## config.mk

```make
export PLATFORM = asap7
export DESIGN_NAME = vram_arbiter
export DESIGN_NICKNAME = d
export VERILOG_FILES = /design/src/rtl/vram_pkg.sv /design/src/rtl/vram_wr_fifo.sv /design/src/rtl/vram_arbiter.sv
export SDC_FILE = /design/constraint.sdc
export NUM_CORES = 1
export LEC_CHECK = 0
export BUFFER_PORTS_ARGS = -buffer_cell BUFx2_ASAP7_75t_R
export CAP_MARGIN = 0
export CELL_PAD_IN_SITES_DETAIL_PLACEMENT = 2
export CELL_PAD_IN_SITES_GLOBAL_PLACEMENT = 2
export CORE_MARGIN = 0.5
export CORE_UTILIZATION = 36
export CORNER = TC
export CTS_CLUSTER_DIAMETER = 40
export CTS_CLUSTER_SIZE = 40
export DETAILED_ROUTE_END_ITERATION = 12
export PLACE_DENSITY_LB_ADDON = 0.25
export SYNTH_ARGS = -nofsm -noshare
export SYNTH_HDL_FRONTEND = slang
export SYNTH_SLANG_ARGS = --single-unit
```

## constraint.sdc

```tcl
# times in ps, capacitances in fF
create_clock -name clk -period 311 [get_ports clk]
set_clock_uncertainty 20 [all_clocks]
set_input_delay 15.55 -clock clk [delete_from_list [all_inputs] [get_ports clk]]
set_output_delay 15.55 -clock clk [all_outputs]
set_load 0.5 [all_outputs]
```

## src/rtl/vram_pkg.sv

```systemverilog
// rtl/vram_pkg.sv - shared tile-map geometry, arbiter state encoding and blanking helper
package vram_pkg;

  localparam int unsigned H_ACTIVE = 640;
  localparam int unsigned V_ACTIVE = 480;
  localparam int unsigned MAP_W    = 80;
  localparam int unsigned MAP_H    = 60;
  localparam int unsigned MAP_SIZE = MAP_W * MAP_H;

  typedef enum logic {
    IDLE  = 1'b0,
    CLEAR = 1'b1
  } vram_state_e;

  function automatic logic in_blanking(input logic [9:0] hpos, input logic [9:0] vpos);
    return (hpos >= 10'(H_ACTIVE)) || (vpos >= 10'(V_ACTIVE));
  endfunction

endpackage

```

## src/rtl/vram_wr_fifo.sv

```systemverilog
// rtl/vram_wr_fifo.sv - game-logic write queue; head is read combinationally so a pop takes the old head
module vram_wr_fifo #(
  parameter int unsigned WIDTH = 21,
  parameter int unsigned DEPTH = 8,
  localparam int unsigned PTR_W = (DEPTH > 1) ? $clog2(DEPTH) : 1,
  localparam int unsigned LVL_W = $clog2(DEPTH + 1)
) (
  input  logic             clk,
  input  logic             rst_n,
  input  logic             push,
  input  logic [WIDTH-1:0] push_data,
  input  logic             pop,
  output logic [WIDTH-1:0] head,
  output logic [LVL_W-1:0] level,
  output logic             full,
  output logic             empty
);

  logic [WIDTH-1:0] mem [DEPTH];
  logic [PTR_W-1:0] wr_ptr;
  logic [PTR_W-1:0] rd_ptr;
  logic             do_push;
  logic             do_pop;

  assign full    = (level == LVL_W'(DEPTH));
  assign empty   = (level == '0);
  assign do_push = push & ~full;
  assign do_pop  = pop & ~empty;
  assign head    = mem[rd_ptr];

  always_ff @(posedge clk) begin
    if (do_push) begin
      mem[wr_ptr] <= push_data;
    end
  end

  // Pointers wrap naturally because DEPTH is a power of two.
  always_ff @(posedge clk or negedge rst_n) begin
    if (!rst_n) begin
      wr_ptr <= '0;
      rd_ptr <= '0;
      level  <= '0;
    end else begin
      if (do_push) begin
        wr_ptr <= wr_ptr + PTR_W'(1);
      end
      if (do_pop) begin
        rd_ptr <= rd_ptr + PTR_W'(1);
      end
      case ({do_push, do_pop})
        2'b10:   level <= level + LVL_W'(1);
        2'b01:   level <= level - LVL_W'(1);
        default: level <= level;
      endcase
    end
  end

endmodule

```

## src/rtl/vram_arbiter.sv

```systemverilog
// rtl/vram_arbiter.sv - single-port tile-map RAM owner: video fetch > map clear > queued writes
module vram_arbiter #(
  parameter int unsigned ADDR_W        = 13,
  parameter int unsigned DATA_W        = 8,
  parameter int unsigned MAP_SIZE      = 4800,
  parameter int unsigned FIFO_DEPTH    = 8,
  parameter bit          WR_BLANK_ONLY = 1'b1
) (
  input  logic              clk,
  input  logic              reset,
  input  logic [9:0]        hpos,
  input  logic [9:0]        vpos,
  input  logic              vid_req,
  input  logic [ADDR_W-1:0] vid_addr,
  output logic              vid_rvalid,
  output logic [DATA_W-1:0] vid_rdata,
  input  logic              wr_valid,
  output logic              wr_ready,
  input  logic [ADDR_W-1:0] wr_addr,
  input  logic [DATA_W-1:0] wr_data,
  input  logic              clr_start,
  input  logic [DATA_W-1:0] clr_value,
  output logic              clr_busy,
  output logic [3:0]        fifo_level,
  output logic              ram_en,
  output logic              ram_we,
  output logic [ADDR_W-1:0] ram_addr,
  output logic [DATA_W-1:0] ram_wdata,
  input  logic [DATA_W-1:0] ram_rdata
);

  import vram_pkg::*;

  localparam int unsigned ENTRY_W = ADDR_W + DATA_W;
  localparam int unsigned LVL_W   = $clog2(FIFO_DEPTH + 1);

  vram_state_e       state;
  vram_state_e       state_d;
  logic [ADDR_W-1:0] clr_addr;
  logic [ADDR_W-1:0] clr_addr_d;
  logic [DATA_W-1:0] clr_val;
  logic [DATA_W-1:0] clr_val_d;
  logic              fetch_q;

  logic              fifo_push;
  logic              fifo_pop;
  logic              fifo_full;
  logic              fifo_empty;
  logic [ENTRY_W-1:0] fifo_head;
  logic [LVL_W-1:0]  level;
  logic [ADDR_W-1:0] head_addr;
  logic [DATA_W-1:0] head_data;
  logic              drain_ok;
  logic              clr_last;

  assign {head_addr, head_data} = fifo_head;
  assign wr_ready   = reset & ~fifo_full;
  assign fifo_push  = wr_valid & wr_ready;
  assign fifo_level = 4'(level);
  assign drain_ok   = !WR_BLANK_ONLY || in_blanking(hpos, vpos);
  assign clr_last   = (clr_addr == ADDR_W'(MAP_SIZE - 1));
  assign clr_busy   = (state == CLEAR);
  assign vid_rvalid = fetch_q;
  assign vid_rdata  = fetch_q ? ram_rdata : '0;

  vram_wr_fifo #(
    .WIDTH (ENTRY_W),
    .DEPTH (FIFO_DEPTH)
  ) u_wr_fifo (
    .clk       (clk),
    .rst_n     (reset),
    .push      (fifo_push),
    .push_data ({wr_addr, wr_data}),
    .pop       (fifo_pop),
    .head      (fifo_head),
    .level     (level),
    .full      (fifo_full),
    .empty     (fifo_empty)
  );

  // The RAM port is driven straight from this decision so a fetch costs exactly one cycle.
  always_comb begin
    state_d    = state;
    clr_addr_d = clr_addr;
    clr_val_d  = clr_val;
    fifo_pop   = 1'b0;
    ram_en     = 1'b0;
    ram_we     = 1'b0;
    ram_addr   = '0;
    ram_wdata  = '0;
    if (reset) begin
      if (vid_req) begin
        ram_en   = 1'b1;
        ram_addr = vid_addr;
      end else if (state == CLEAR) begin
        ram_en     = 1'b1;
        ram_we     = 1'b1;
        ram_addr   = clr_addr;
        ram_wdata  = clr_val;
        clr_addr_d = clr_addr + ADDR_W'(1);
        if (clr_last) begin
          state_d = IDLE;
        end
      end else if (!fifo_empty && drain_ok) begin
        fifo_pop  = 1'b1;
        ram_en    = 1'b1;
        ram_we    = 1'b1;
        ram_addr  = head_addr;
        ram_wdata = head_data;
      end
      // A start coinciding with a pop still lets the pop through this cycle.
      if (state == IDLE && clr_start) begin
        state_d    = CLEAR;
        clr_addr_d = '0;
        clr_val_d  = clr_value;
      end
    end
  end

  always_ff @(posedge clk or negedge reset) begin
    if (!reset) begin
      state    <= IDLE;
      clr_addr <= '0;
      clr_val  <= '0;
      fetch_q  <= 1'b0;
    end else begin
      state    <= state_d;
      clr_addr <= clr_addr_d;
      clr_val  <= clr_val_d;
      fetch_q  <= vid_req;
    end
  end

endmodule

```

# Word-level counts from Yosys, hierarchy flattened

Memory sizes are Yosys's and may differ from the RTL's.
Cells that the tools add are included.

$add $sub $neg: 5
Magnitude comparators: 2
Eq/ne operators: 5
Mux-type cells: 28
Bitwise logic cells: 7
Reduce and logical (&&, ||, !) cells: 10

Operator list:

| operator                                              | number |
|---|---|
| 2-to-1 mux 13 bit                                     | 7 |
| 2-to-1 mux 8 bit                                      | 5 |
| 2-to-1 mux 1 bit                                      | 15 |
| adder 13 x 1 -> 13 bit, second input constant         | 1 |
| equality test 13 bit, second input constant           | 1 |
| >= comparator 10 bit, second input constant           | 1 |
| >= comparator 10 x 9 -> 1 bit, second input constant  | 1 |
| case mux 4 bit (2 select lines)                       | 1 |
| adder 3 x 1 -> 3 bit, second input constant           | 2 |
| adder 4 x 1 -> 4 bit, second input constant           | 1 |
| AND 1 bit                                             | 4 |
| equality test 4 bit, second input constant            | 1 |
| logical NOT 4 bit                                     | 1 |
| AND reduction 2 bit                                   | 2 |
| nonzero test 2 bit                                    | 2 |
| subtractor 4 x 1 -> 4 bit, second input constant      | 1 |
| NOT 1 bit                                             | 3 |
| AND reduction 3 bit                                   | 1 |
| equality test 2 x 1 -> 1 bit, second input constant   | 1 |
| equality test 2 bit, second input constant            | 1 |
| logical AND 1 bit                                     | 2 |
| inequality test 2 x 1 -> 1 bit, second input constant | 1 |
| logical NOT 1 bit                                     | 1 |
| logical OR 1 bit                                      | 1 |

Register bits: 33
Memory bits (writable): 168
Bits of input ports: 75
Output and inout port bits: 38
Word-level logic and storage cells: 65
Memories kept: 1

Memories:

| memory        | depth | width | rd ports | clocked after memory_dff | write ports | RTL line           | text |
|---|---|---|---|---|---|---|---|
| u_wr_fifo.mem | 8     | 21    | 1        | 0                        | 1           | vram_wr_fifo.sv:19 | `logic [WIDTH-1:0] mem [DEPTH];` |

# Depth between registers and ports, before layout

Gate-level depths: netlist (run 1).

Depth in word-level cells: 10
Gate-level depth with buffers: 9
Gate-level depth less buffers: 7

# Cells and area by module

From an unflattened synthesis (run 1), not the netlist that was laid out.

Cell total of the unflattened synthesis: 1,249
Area total of the unflattened synthesis: 155.131 um2

By module, submodules not included:

| module       | times used | cells each | area an instance (um2) | sequential area each (um2) |
|---|---|---|---|---|
| vram_wr_fifo | 1          | 1,031      | 128.362                | 52.780 |
| vram_arbiter | 1          | 218        | 26.769                 | 8.719 |

# Worst setup path after synthesis (run 1)

Ideal clock, no wire load.

Path type: flip-flop to flip-flop
From: register u_wr_fifo.level[0]
To: register u_wr_fifo.level[2]
Setup time: 8.7 ps
Data arrival time: 311.7 ps
Data required time: 282.3 ps
Setup slack: -29.4 ps
Stages on the path, launching flop included: 10
Path buffers: 2
Period minus slack after synthesis: 340.4 ps
Cell sequence: DFFASRHQNx1 -> INVx2 -> OA33x2 -> BUFx3 -> AND3x1 -> BUFx3 -> FAx1 -> AND4x1 -> AO21x1 -> XNOR2x2

Longest elaborated chain between the ends: 10
Elaborated cells between the ends (all ways): 20
Those cells by class: add/sub: 2; eq/ne: 3; mux: 5; bitwise: 6; reduce/logical: 4

RTL lines:

| element                                                                      | RTL line            | text |
|---|---|---|
| start, declared                                                              | vram_wr_fifo.sv:14  | `output logic [LVL_W-1:0] level,` |
| start signal, assigned                                                       | vram_wr_fifo.sv:51  | `2'b10: level <= level + LVL_W'(1);` |
| start signal, assigned                                                       | vram_wr_fifo.sv:52  | `2'b01: level <= level - LVL_W'(1);` |
| start signal, assigned                                                       | vram_wr_fifo.sv:53  | `default: level <= level;` |
| logical NOT 4 bit                                                            | vram_wr_fifo.sv:26  | `assign empty = (level == '0);` |
| logical NOT 1 bit                                                            | vram_arbiter.sv:104 | `end else if (!fifo_empty && drain_ok) begin` |
| logical AND 1 bit                                                            | vram_arbiter.sv:104 |  |
| 2-to-1 mux 1 bit                                                             | vram_arbiter.sv:104 |  |
| 2-to-1 mux 1 bit                                                             | vram_arbiter.sv:95  | `end else if (state == CLEAR) begin` |
| 2-to-1 mux 1 bit                                                             | vram_arbiter.sv:92  | `if (vid_req) begin` |
| 2-to-1 mux 1 bit                                                             | vram_arbiter.sv:91  | `if (reset) begin` |
| AND 1 bit                                                                    | vram_wr_fifo.sv:28  | `assign do_pop = pop & ~empty;` |
| equality test 2 x 1 -> 1 bit / equality test 2 bit (equally long branches)   | vram_wr_fifo.sv:50  | `case ({do_push, do_pop})` |
| case mux 4 bit (2 select lines) / nonzero test 2 bit (equally long branches) | n/a                 |  |

Parallel ways exist; a longest one is shown, timed or not.
A chain may end at the register's enable or synchronous reset.

# Worst setup path in the final report (run 1)

From: register u_wr_fifo.rd_ptr[1]
To: output ram_wdata[0]

Longest elaborated chain between the ends: 5

RTL lines:

| element                  | RTL line            | text |
|---|---|---|
| start, declared          | vram_wr_fifo.sv:21  | `logic [PTR_W-1:0] rd_ptr;` |
| start signal, assigned   | vram_wr_fifo.sv:48  | `rd_ptr <= rd_ptr + PTR_W'(1);` |
| memory read (8 x 21 bit) | n/a                 |  |
| 2-to-1 mux 8 bit         | vram_arbiter.sv:104 |  |
| 2-to-1 mux 8 bit         | vram_arbiter.sv:95  |  |
| 2-to-1 mux 8 bit         | vram_arbiter.sv:92  |  |
| 2-to-1 mux 8 bit         | vram_arbiter.sv:91  |  |
| end, declared            | vram_arbiter.sv:28  | `output logic [DATA_W-1:0] ram_wdata,` |

Every way passes these cells.

==> results of run 1 <==
metrics by stage:
stage	TNS, ps	worst slack (ps)
finish	-2821	-95.12
global placement	0	2.524
global route	-3943	-109.8
floorplan	-24.46	-24.46
detailed placement	-1.315	-1.315
CTS	-2054	-91.95
timing repair:
item                       4_1_cts  5_1_grt
cloned                          15       24
setup endpoints to repair       64      127
hold endpoints to repair       228       14
resized for setup               79      156
pin swaps                       15       36
setup buffers                   13       19
hold buffers                   157        5
metal layers:
layer	up-vias	share of wire (%)
M1	4274	-
M2	6584	43
M3	506	49
M4	58	6.6
M5	0	1.3
M6	0	0
M7	-	0
area by class of cell:
cell class / count / area [um2]
fillers: 2441 / 204.3
repair buffers: 387 / 37.57
clock inverters: 1 / 0.5540
flip-flops and latches: 201 / 61.50
multi-input cells: 734 / 75.48
clock buffers: 12 / 1.575
tie cells: 33 / 1.443
inverters: 62 / 2.843
well taps: 146 / 4.257
cell usage after synthesis, types with 8 or more instances:
cell         count
NOR2x1          90
OAI21x1         13
AO21x1         102
DFFHQNx1       168
DFFASRHQNx1     33
BUFx3           25
INVx1           59
OR4x1            8
XNOR2x2          9
OR3x1           25
AND2x2          27
OA21x2         124
AO32x1           9
AND3x1          15
BUFx2           57
OA211x2         34
AO33x2          26
NAND2x1        227
sequential cells by signal, indices dropped and copies added (netlist names):
| signal | cells |
|---|---|
| clr_addr | 13 |
| clr_busy | 1 |
| clr_val | 8 |
| u_wr_fifo.level | 4 |
| u_wr_fifo.mem | 168 |
| u_wr_fifo.rd_ptr | 3 |
| u_wr_fifo.wr_ptr | 3 |
| vid_rvalid | 1 |
worst max path at each step:
stage                        startpoint            endpoint  slack, ps  cells past startpoint
finish              u_wr_fifo.rd_ptr[1]        ram_wdata[0]        -95                      8
floorplan            u_wr_fifo.level[0]  u_wr_fifo.level[2]        -24                      9
global route        u_wr_fifo.rd_ptr[1]        ram_wdata[0]       -110                      8
CTS                 u_wr_fifo.rd_ptr[1]        ram_wdata[7]        -92                      8
global placement     u_wr_fifo.level[0]  u_wr_fifo.level[2]          3                      7
detailed placement   u_wr_fifo.level[0]  u_wr_fifo.level[2]         -1                      7
power by group through the flow:
stage	Sequential [mW]	Combinational [mW]	Clock (mW)
floorplan	1.72	0.939	0
detailed placement	1.74	1.08	0
global route	1.77	1.35	0.372
CTS	1.71	1.16	0.356
global placement	1.73	1.07	0
finish	1.75	1.30	0.350
logic make-up (layout without fill, tap and decap cells):
family,after synthesis,count (layout),share of synthesized area (%)
buf+inv,145,462,6.527
fa+ha+maj,1,1,0.1441
simple gates,409,409,25.62
other cells,1,33,0.03089
flops,201,201,43.43
xor+xnor,12,12,1.380
compound gates,312,312,22.88
critical path, stage by stage, from the launching register on:
cell and delay, ps:
DFFASRHQNx1 73, BUFx3 30, INVx6 16, BUFx6f 24, NAND2x1 9, OA211x2 36
OR3x1 30, AO32x1 36, BUFx2 22
==> impl_metrics.json, run 1 <==
{
  "grt_remaining_overflow": 0,
  "ys_async_sr_fraction_pct": 16.42,
  "tightest_slew_ps": 104.4,
  "maxCapViolations": 0,
  "placedCellCount": 1333,
  "n_antenna_cell": 0,
  "stdcell_count": 1576,
  "ys.flop_type": "DFFHQNx1",
  "dp_hpwl_um": 2191,
  "clk_pin_slew_ps": 55,
  "wl_m3_um": 2071,
  "grt_usage_pct": 10.11,
  "pwr-share-comb_pct": 38.2,
  "place_area_um2": 154.2,
  "cts.sinks": 201,
  "p_clk_share_pct": 10.3,
  "grt_pass1_wl_um": 5586,
  "path_max_fanout": 7,
  "synth_cell_types": 35,
  "slew_headroom_pct": 67.37,
  "coreArea_um2": 389.5,
  "synth_largest_area_cell": "DFFHQNx1",
  "first_global_vias": 10310,
  "ios": 113,
  "post-route-util_pct": 47.55,
  "layout-drive-gt1-share_pct": 49.72,
  "fin_worst_hold_slack_ps": -0.8935,
  "switching_share_pct": 31.98,
  "total_power_mw": 3.392,
  "arrival_ps": 371,
  "required_ps": 275,
  "htree_levels": 1,
  "clockRootBuffer": "BUFx4",
  "max_freq_mhz": 2462,
  "synth_top_area_share_pct": 34.59,
  "drcViolationCount": 0,
  "wirelength_um": 4228,
  "dieArea_um2": 434.0,
  "clockBufferDepth": 3,
  "drtIter0Drc": 195,
  "globalRoutem3Util_pct": 20.72,
  "peakVddDrop_mv": 5.587,
  "grt_use_m2_pct": 26.12,
  "reg2reg_slack_ps": -25,
  "firstDrtPassIters": 4,
  "dieHeight_um": 20.83,
  "die_w_um": 20.83,
  "period_minus_slack_ps": 406.1,
  "rr_worst_depth": 9,
  "detail-route-antenna-nets": 0,
  "rsz0062_at_grt": "true",
  "cts_tree": "built",
  "startpoint_type": "flop",
  "status": "complete, but fails checks",
  "hold_violations": 2,
  "rows": 73,
  "grt_use_m4_pct": 1.053,
  "cts_buffers": 9,
  "final_common_cell": "BUFx2",
  "busiest_layer": "M2",
  "seqPwrFrac_pct": 51.5,
  "end_kind": "output pin",
  "avgRoutedWirePerCell_um": 2.683,
  "start_util_pct": 36.35,
  "layout_common_cells": "BUFx2, NAND2x1, DFFHQNx1",
  "p_leak_nw": 183.4,
  "m2_length_um": 1823,
  "clock_latency_ps": 97,
  "synth_area_leaders": "DFFHQNx1, NAND2x1, OA21x2",
  "timing.rr.start": "u_wr_fifo.level[2]",
  "layout.nets": 1504,
  "place_congestion": 0.5372,
  "num_vias": 11420,
  "setup_viol": 119,
  "p_int_mw": 2.307,
  "grt_max_degree": 42,
  "worstHoldPathType": "in2async",
  "power.density_nw_per_um2": 18310,
  "numPortBuffers": 100,
  "yosysWarnings": 1,
  "design_area_um2": 185.2,
  "ys_seq_area_share_pct": 43.43,
  "synth_cells": 1081,
  "post-route-period-util_pct": 130.6,
  "reg2reg_to": "u_wr_fifo.mem[0][18]",
  "ys_ff_latch": 201,
  "violations": "negative hold slack, negative setup slack",
  "layout_setup_ws_ps": -95.12,
  "syn2layout_area_growth_pct": 30.79,
  "syn_area_per_cell_um2": 0.1310,
  "finalMaxSlewViolations": 0,
  "p_switching_mw": 1.085,
  "wl_m4_um": 277,
  "crit_type": "reg2out",
  "avgViaCountPerCell": 7.247,
  "netlist_area_um2": 141.6
}
Power figures use the tool's default switching activity.
==> inputs of run 2 (changes only) <==
--- a/config.mk
+++ b/config.mk
@@ -21 +21,2 @@
 export SYNTH_SLANG_ARGS = --single-unit
+export TNS_END_PERCENT = 1
--- a/constraint.sdc
+++ b/constraint.sdc
@@ -5,2 +5,2 @@
 set_output_delay 15.55 -clock clk [all_outputs]
-set_load 0.5 [all_outputs]
+set_load 10 [all_outputs]
==> impl_metrics.json, run 2 (synthesis results as in run 1) <==
{
  "n_antenna_cell": 0,
  "pre_cts_slack_ps": -7.757,
  "violations": "negative setup slack",
  "p_leak_nw": 162.2,
  "worstHoldPathType": "in2reg",
  "htree_levels": 1,
  "setup_tns_ps": -2169,
  "rr_worst_depth": 8,
  "avgRoutedWirePerCell_um": 2.311,
  "clock_latency_ps": 91,
  "grt_remaining_overflow": 0,
  "cts_buffers": 9,
  "num_vias": 10580,
  "rows": 73,
  "switching_share_pct": 32.25,
  "post-route-period-util_pct": 131.2,
  "cp_cell_sequence": "BUFx6f > INVx6 > BUFx4f > NAND2x1 > AO33x2 > OA21x2 > OA21x2 > BUFx4f",
  "tightest_slew_ps": 88.92,
  "critical_path.slowest_cell": "DFFASRHQNx1",
  "finalMaxSlewViolations": 0,
  "arrival_ps": 373,
  "dieHeight_um": 20.83,
  "pwr-share-comb_pct": 37.6,
  "detail-route-antenna-nets": 0,
  "rsz0062_at_grt": "true",
  "p_clk_share_pct": 10.6,
  "total_power_mw": 3.275,
  "grt_max_degree": 42,
  "hold_violations": 0,
  "firstDrtPassIters": 4,
  "top_regs": "u_wr_fifo.mem (168), clr_addr (13), clr_val (8)",
  "fillers": 2482,
  "syn2layout_area_growth_pct": 23.56,
  "dieArea_um2": 434.0,
  "startpoint_type": "flop",
  "die_w_um": 20.83,
  "max_freq_mhz": 2450,
  "p_int_mw": 2.219,
  "period_minus_slack_ps": 408.2,
  "clockRootBuffer": "BUFx4",
  "dp_hpwl_um": 2263,
  "final_common_cell": "BUFx2",
  "grt_usage_pct": 9.842,
  "wirelength_um": 3547,
  "required_ps": 275,
  "layout.nets": 1463,
  "layout_common_cells": "BUFx2, NAND2x1, DFFHQNx1",
  "coreArea_um2": 389.5,
  "stdcell_count": 1535,
  "reg2reg_slack_ps": -17,
  "clockBufferDepth": 3,
  "cts.sinks": 201,
  "drtIter0Drc": 132,
  "status": "complete, but fails checks",
  "grt_pass1_wl_um": 5500,
  "holdPathStages": 6,
  "drcViolationCount": 0,
  "p_switching_mw": 1.056,
  "slew_headroom_pct": 72.21,
  "design_area_um2": 175.0,
  "path_max_fanout": 7,
  "slowest_delay_ps": 70,
  "placedCellCount": 1343,
  "maxCapViolations": 0,
  "layout_setup_ws_ps": -97.18,
  "seqPwrFrac_pct": 51.9,
  "avgViaCountPerCell": 6.891,
  "first_global_vias": 10300,
  "start_util_pct": 36.35,
  "clk_pin_slew_ps": 40,
  "power.density_nw_per_um2": 18720,
  "setup_viol": 62,
  "layout-drive-gt1-share_pct": 43.05,
  "largest_reg_flops": 168,
  "numPortBuffers": 100,
  "ios": 113,
  "place_congestion": 0.5390,
  "top_register": "u_wr_fifo.mem",
  "end_kind": "output pin",
  "place_area_um2": 155.7,
  "peakVddDrop_mv": 5.029,
  "cts_tree": "built",
  "crit_type": "reg2out"
}
run 2: cell types whose count changed in the layout (fill, tap and decap cells not counted), sizes merged:
cell	before	now
BUF	399	358
run 2: worst paths after layout:
check / startpoint / to
max in group asynchronous: reset / clr_val[7]
min reg2reg: u_wr_fifo.mem[7][1] / u_wr_fifo.mem[7][1]
max reg2reg: u_wr_fifo.level[0] / u_wr_fifo.mem[0][12]
min in group asynchronous: reset / clr_addr[12]
max: u_wr_fifo.rd_ptr[1] / ram_addr[1]
min: wr_addr[3] / u_wr_fifo.mem[0][11]
run 2: through the flow:
step / hold WS (ps) / utilization [%]
2_1_floorplan: -25.61 / -
3_3_place_gp: 13.51 / 39.98
3_5_place_dp: 13.59 / 39.98
4_1_cts: 0.06158 / 44.71
5_1_grt: 0.4425 / 44.92
6_report: 0.9448 / 44.92
run 2: area by class of cell:
cell class / count / area (um2) / share of cell area (%)
multi-input combinational: 734 / 71.34 / 40.77
tap: 146 / 4.257 / 2.433
timing repair buffer: 346 / 31.43 / 17.97
clock inverter: 1 / 0.5540 / 0.3166
clock buffer: 12 / 1.575 / 0.8999
inverter: 62 / 2.872 / 1.642
sequential: 201 / 61.50 / 35.15
tie: 33 / 1.443 / 0.8249
run 2: timing repair:
action / CTS / global route
hold buffers: 164 / 2
hold endpoints to repair: 226 / 6
resized for setup: 92 / 16
setup buffers: 8 / 0
gates cloned: 4 / 1
pin swaps: 10 / 8
setup endpoints to repair: 83 / 174
run 2: critical path, delay by kind of cell (launching register included):
kind / cells / cell delay [ps]
compound gates: 3 / 95
buf+inv: 4 / 98
flops: 1 / 70
simple gates: 1 / 10
run 2: per-layer routing:
metal	wire (um)	vias to the layer above	share of wire [%]	global-route usage (%)
M1	-	4193	-	-
M2	1593	6006	45	24.49
M3	1749	323	49	20.88
M4	160	55	4.5	1.116
M5	43	0	1.2	1.092
M6	0	0	0	0
M7	0	-	0	0
run 2: power by group through the flow:
stage / registers (mW) / logic, mW / clock network, mW
3_3_place_gp: 1.74 / 1.14 / 0
6_report: 1.70 / 1.23 / 0.346
2_1_floorplan: 1.72 / 1.00 / 0
5_1_grt: 1.72 / 1.29 / 0.372
3_5_place_dp: 1.74 / 1.15 / 0
4_1_cts: 1.70 / 1.23 / 0.355
==> inputs of run 3 (changes only) <==
Settings changed: CORE_UTILIZATION 36 to 42.
Clock period 311 ps to 474 ps, I/O delays scaled along.
==> impl_metrics.json, run 3 (synthesis results as in run 1) <==
{
  "status": "finished clean",
  "cts_buffers": 9,
  "grt_max_degree": 110,
  "m2_length_um": 1465,
  "layout_common_cells": "BUFx2, NAND2x1, DFFHQNx1",
  "top_register": "u_wr_fifo.mem",
  "largest_reg_flops": 168,
  "startpoint_type": "flop",
  "setup_tns_ps": 0,
  "rsz0062_at_grt": "false",
  "tightest_slew_ps": 170.5,
  "clk_pin_slew_ps": 44,
  "coreArea_um2": 331.2,
  "syn2layout_area_growth_pct": 15.68,
  "crit_type": "reg2out",
  "wl_m3_um": 1623,
  "dieArea_um2": 374.9,
  "top_regs": "u_wr_fifo.mem (168), clr_addr (13), clr_val (8)",
  "setup_viol": 0,
  "htree_levels": 1,
  "cts_tree": "built",
  "start_util_pct": 42.76,
  "grt_usage_pct": 10.90,
  "first_global_vias": 10190,
  "die_w_um": 19.36,
  "max_freq_mhz": 2144,
  "fillers": 2240,
  "finalMaxSlewViolations": 0,
  "clock_latency_ps": 90,
  "avgViaCountPerCell": 7.227,
  "p_leak_nw": 136.4,
  "arrival_ps": 423,
  "ios": 113,
  "grt_pass1_wl_um": 5246,
  "wirelength_um": 3347,
  "wl_m4_um": 210,
  "worstHoldPathType": "in2reg",
  "firstDrtPassIters": 3,
  "detail-route-antenna-nets": 0,
  "n_antenna_cell": 0,
  "num_vias": 10530,
  "grt_remaining_overflow": 0,
  "power.density_nw_per_um2": 12950,
  "cts.sinks": 201,
  "avgRoutedWirePerCell_um": 2.297,
  "dieHeight_um": 19.36,
  "layout.nets": 1397,
  "dr.max_layer_used": "M5",
  "end_kind": "output pin",
  "layout-drive-gt1-share_pct": 39.83,
  "clockRootBuffer": "BUFx4",
  "final_common_cell": "BUFx2",
  "hold_violations": 0,
  "numPortBuffers": 100,
  "peakVddDrop_mv": 3.422,
  "place_congestion": 0.5345,
  "drtIter0Drc": 269,
  "slew_headroom_pct": 46.71,
  "rows": 67,
  "maxCapViolations": 0,
  "post-route-period-util_pct": 98.41,
  "total_power_mw": 2.122,
  "path_max_fanout": 109,
  "clockBufferDepth": 3,
  "dp_hpwl_um": 1953,
  "period_minus_slack_ps": 466.5,
  "drcViolationCount": 0,
  "required_ps": 430
}
-- run 3: cell types whose count changed in the layout (fill, tap and decap cells not counted), moves of 4 or more --
cell	delta
BUFx12f	-9
BUFx6f	-32
BUFx10	-4
BUFx4f	-11
BUFx3	-24
BUFx2	+15
-- run 3: stage by stage --
step / hold slack (ps) / utilization [%] / setup slack (ps) / instances / area, um2
after floorplan: -17.46 / - / 100.4 / 1113 / 143.0
after CTS: 2.660 / 49.35 / 10.61 / 1453 / 163.4
after global placement: 21.95 / 45.22 / 84.49 / 1283 / 149.8
after detailed placement: 22.01 / 45.22 / 83.24 / 1283 / 149.8
final: 5.007 / 49.47 / 7.527 / 1457 / 163.8
after global routing: 2.153 / 49.47 / 3.772 / 1457 / 163.8
-- run 3: critical path: stages (launching register included) --
cell         delay [ps]
DFFASRHQNx1          82
BUFx12f              43
OA211x2              71
OR3x1                33
AO32x1               35
BUFx2                37
-- run 3: repair_timing --
item	4_1_cts	5_1_grt
endpoints found under the setup margin	13	7
resized for setup	1	1
setup buffers	2	4
cloned	0	0
hold buffers	155	0
hold endpoints to repair	224	0
-- run 3: final timing paths --
kind / cells past startpoint / from / to / slack, ps
min: 6 / wr_addr[4] / u_wr_fifo.mem[2][12] / 5
max in group asynchronous: 5 / reset / clr_addr[1] / 379
max: 5 / u_wr_fifo.rd_ptr[1] / ram_wdata[6] / 8
min in group asynchronous: 5 / reset / clr_addr[10] / 18
max reg2reg: 6 / u_wr_fifo.level[2] / u_wr_fifo.mem[7][14] / 85
min reg2reg: 2 / u_wr_fifo.mem[6][5] / u_wr_fifo.mem[6][5] / 44
-- run 3: final cells by class --
class	count	area, um2	share of cell area, %
Multi-Input combinational cell	734	70.89	43.27
Sequential cell	201	61.50	37.54
Inverter	62	2.770	1.691
Clock inverter	1	0.5540	0.3382
Clock buffer	12	1.575	0.9612
Tie cell	33	1.443	0.8811
Timing Repair Buffer	280	21.18	12.93
Tap cell	134	3.907	2.385
-- run 3: report_power, final --
part	leakage [nW]	internal, mW	switching (mW)
logic	89.9	0.452	0.319
clock network	2.51	0.0675	0.159
registers	44.0	0.916	0.209
-- run 3: routing by layer --
layer	global-route usage (%)	vias to the layer above
M2	27.56	6036
M7	0	-
M4	1.231	51
M1	-	4062
M6	0	0
M3	22.74	381
M5	1.192	0
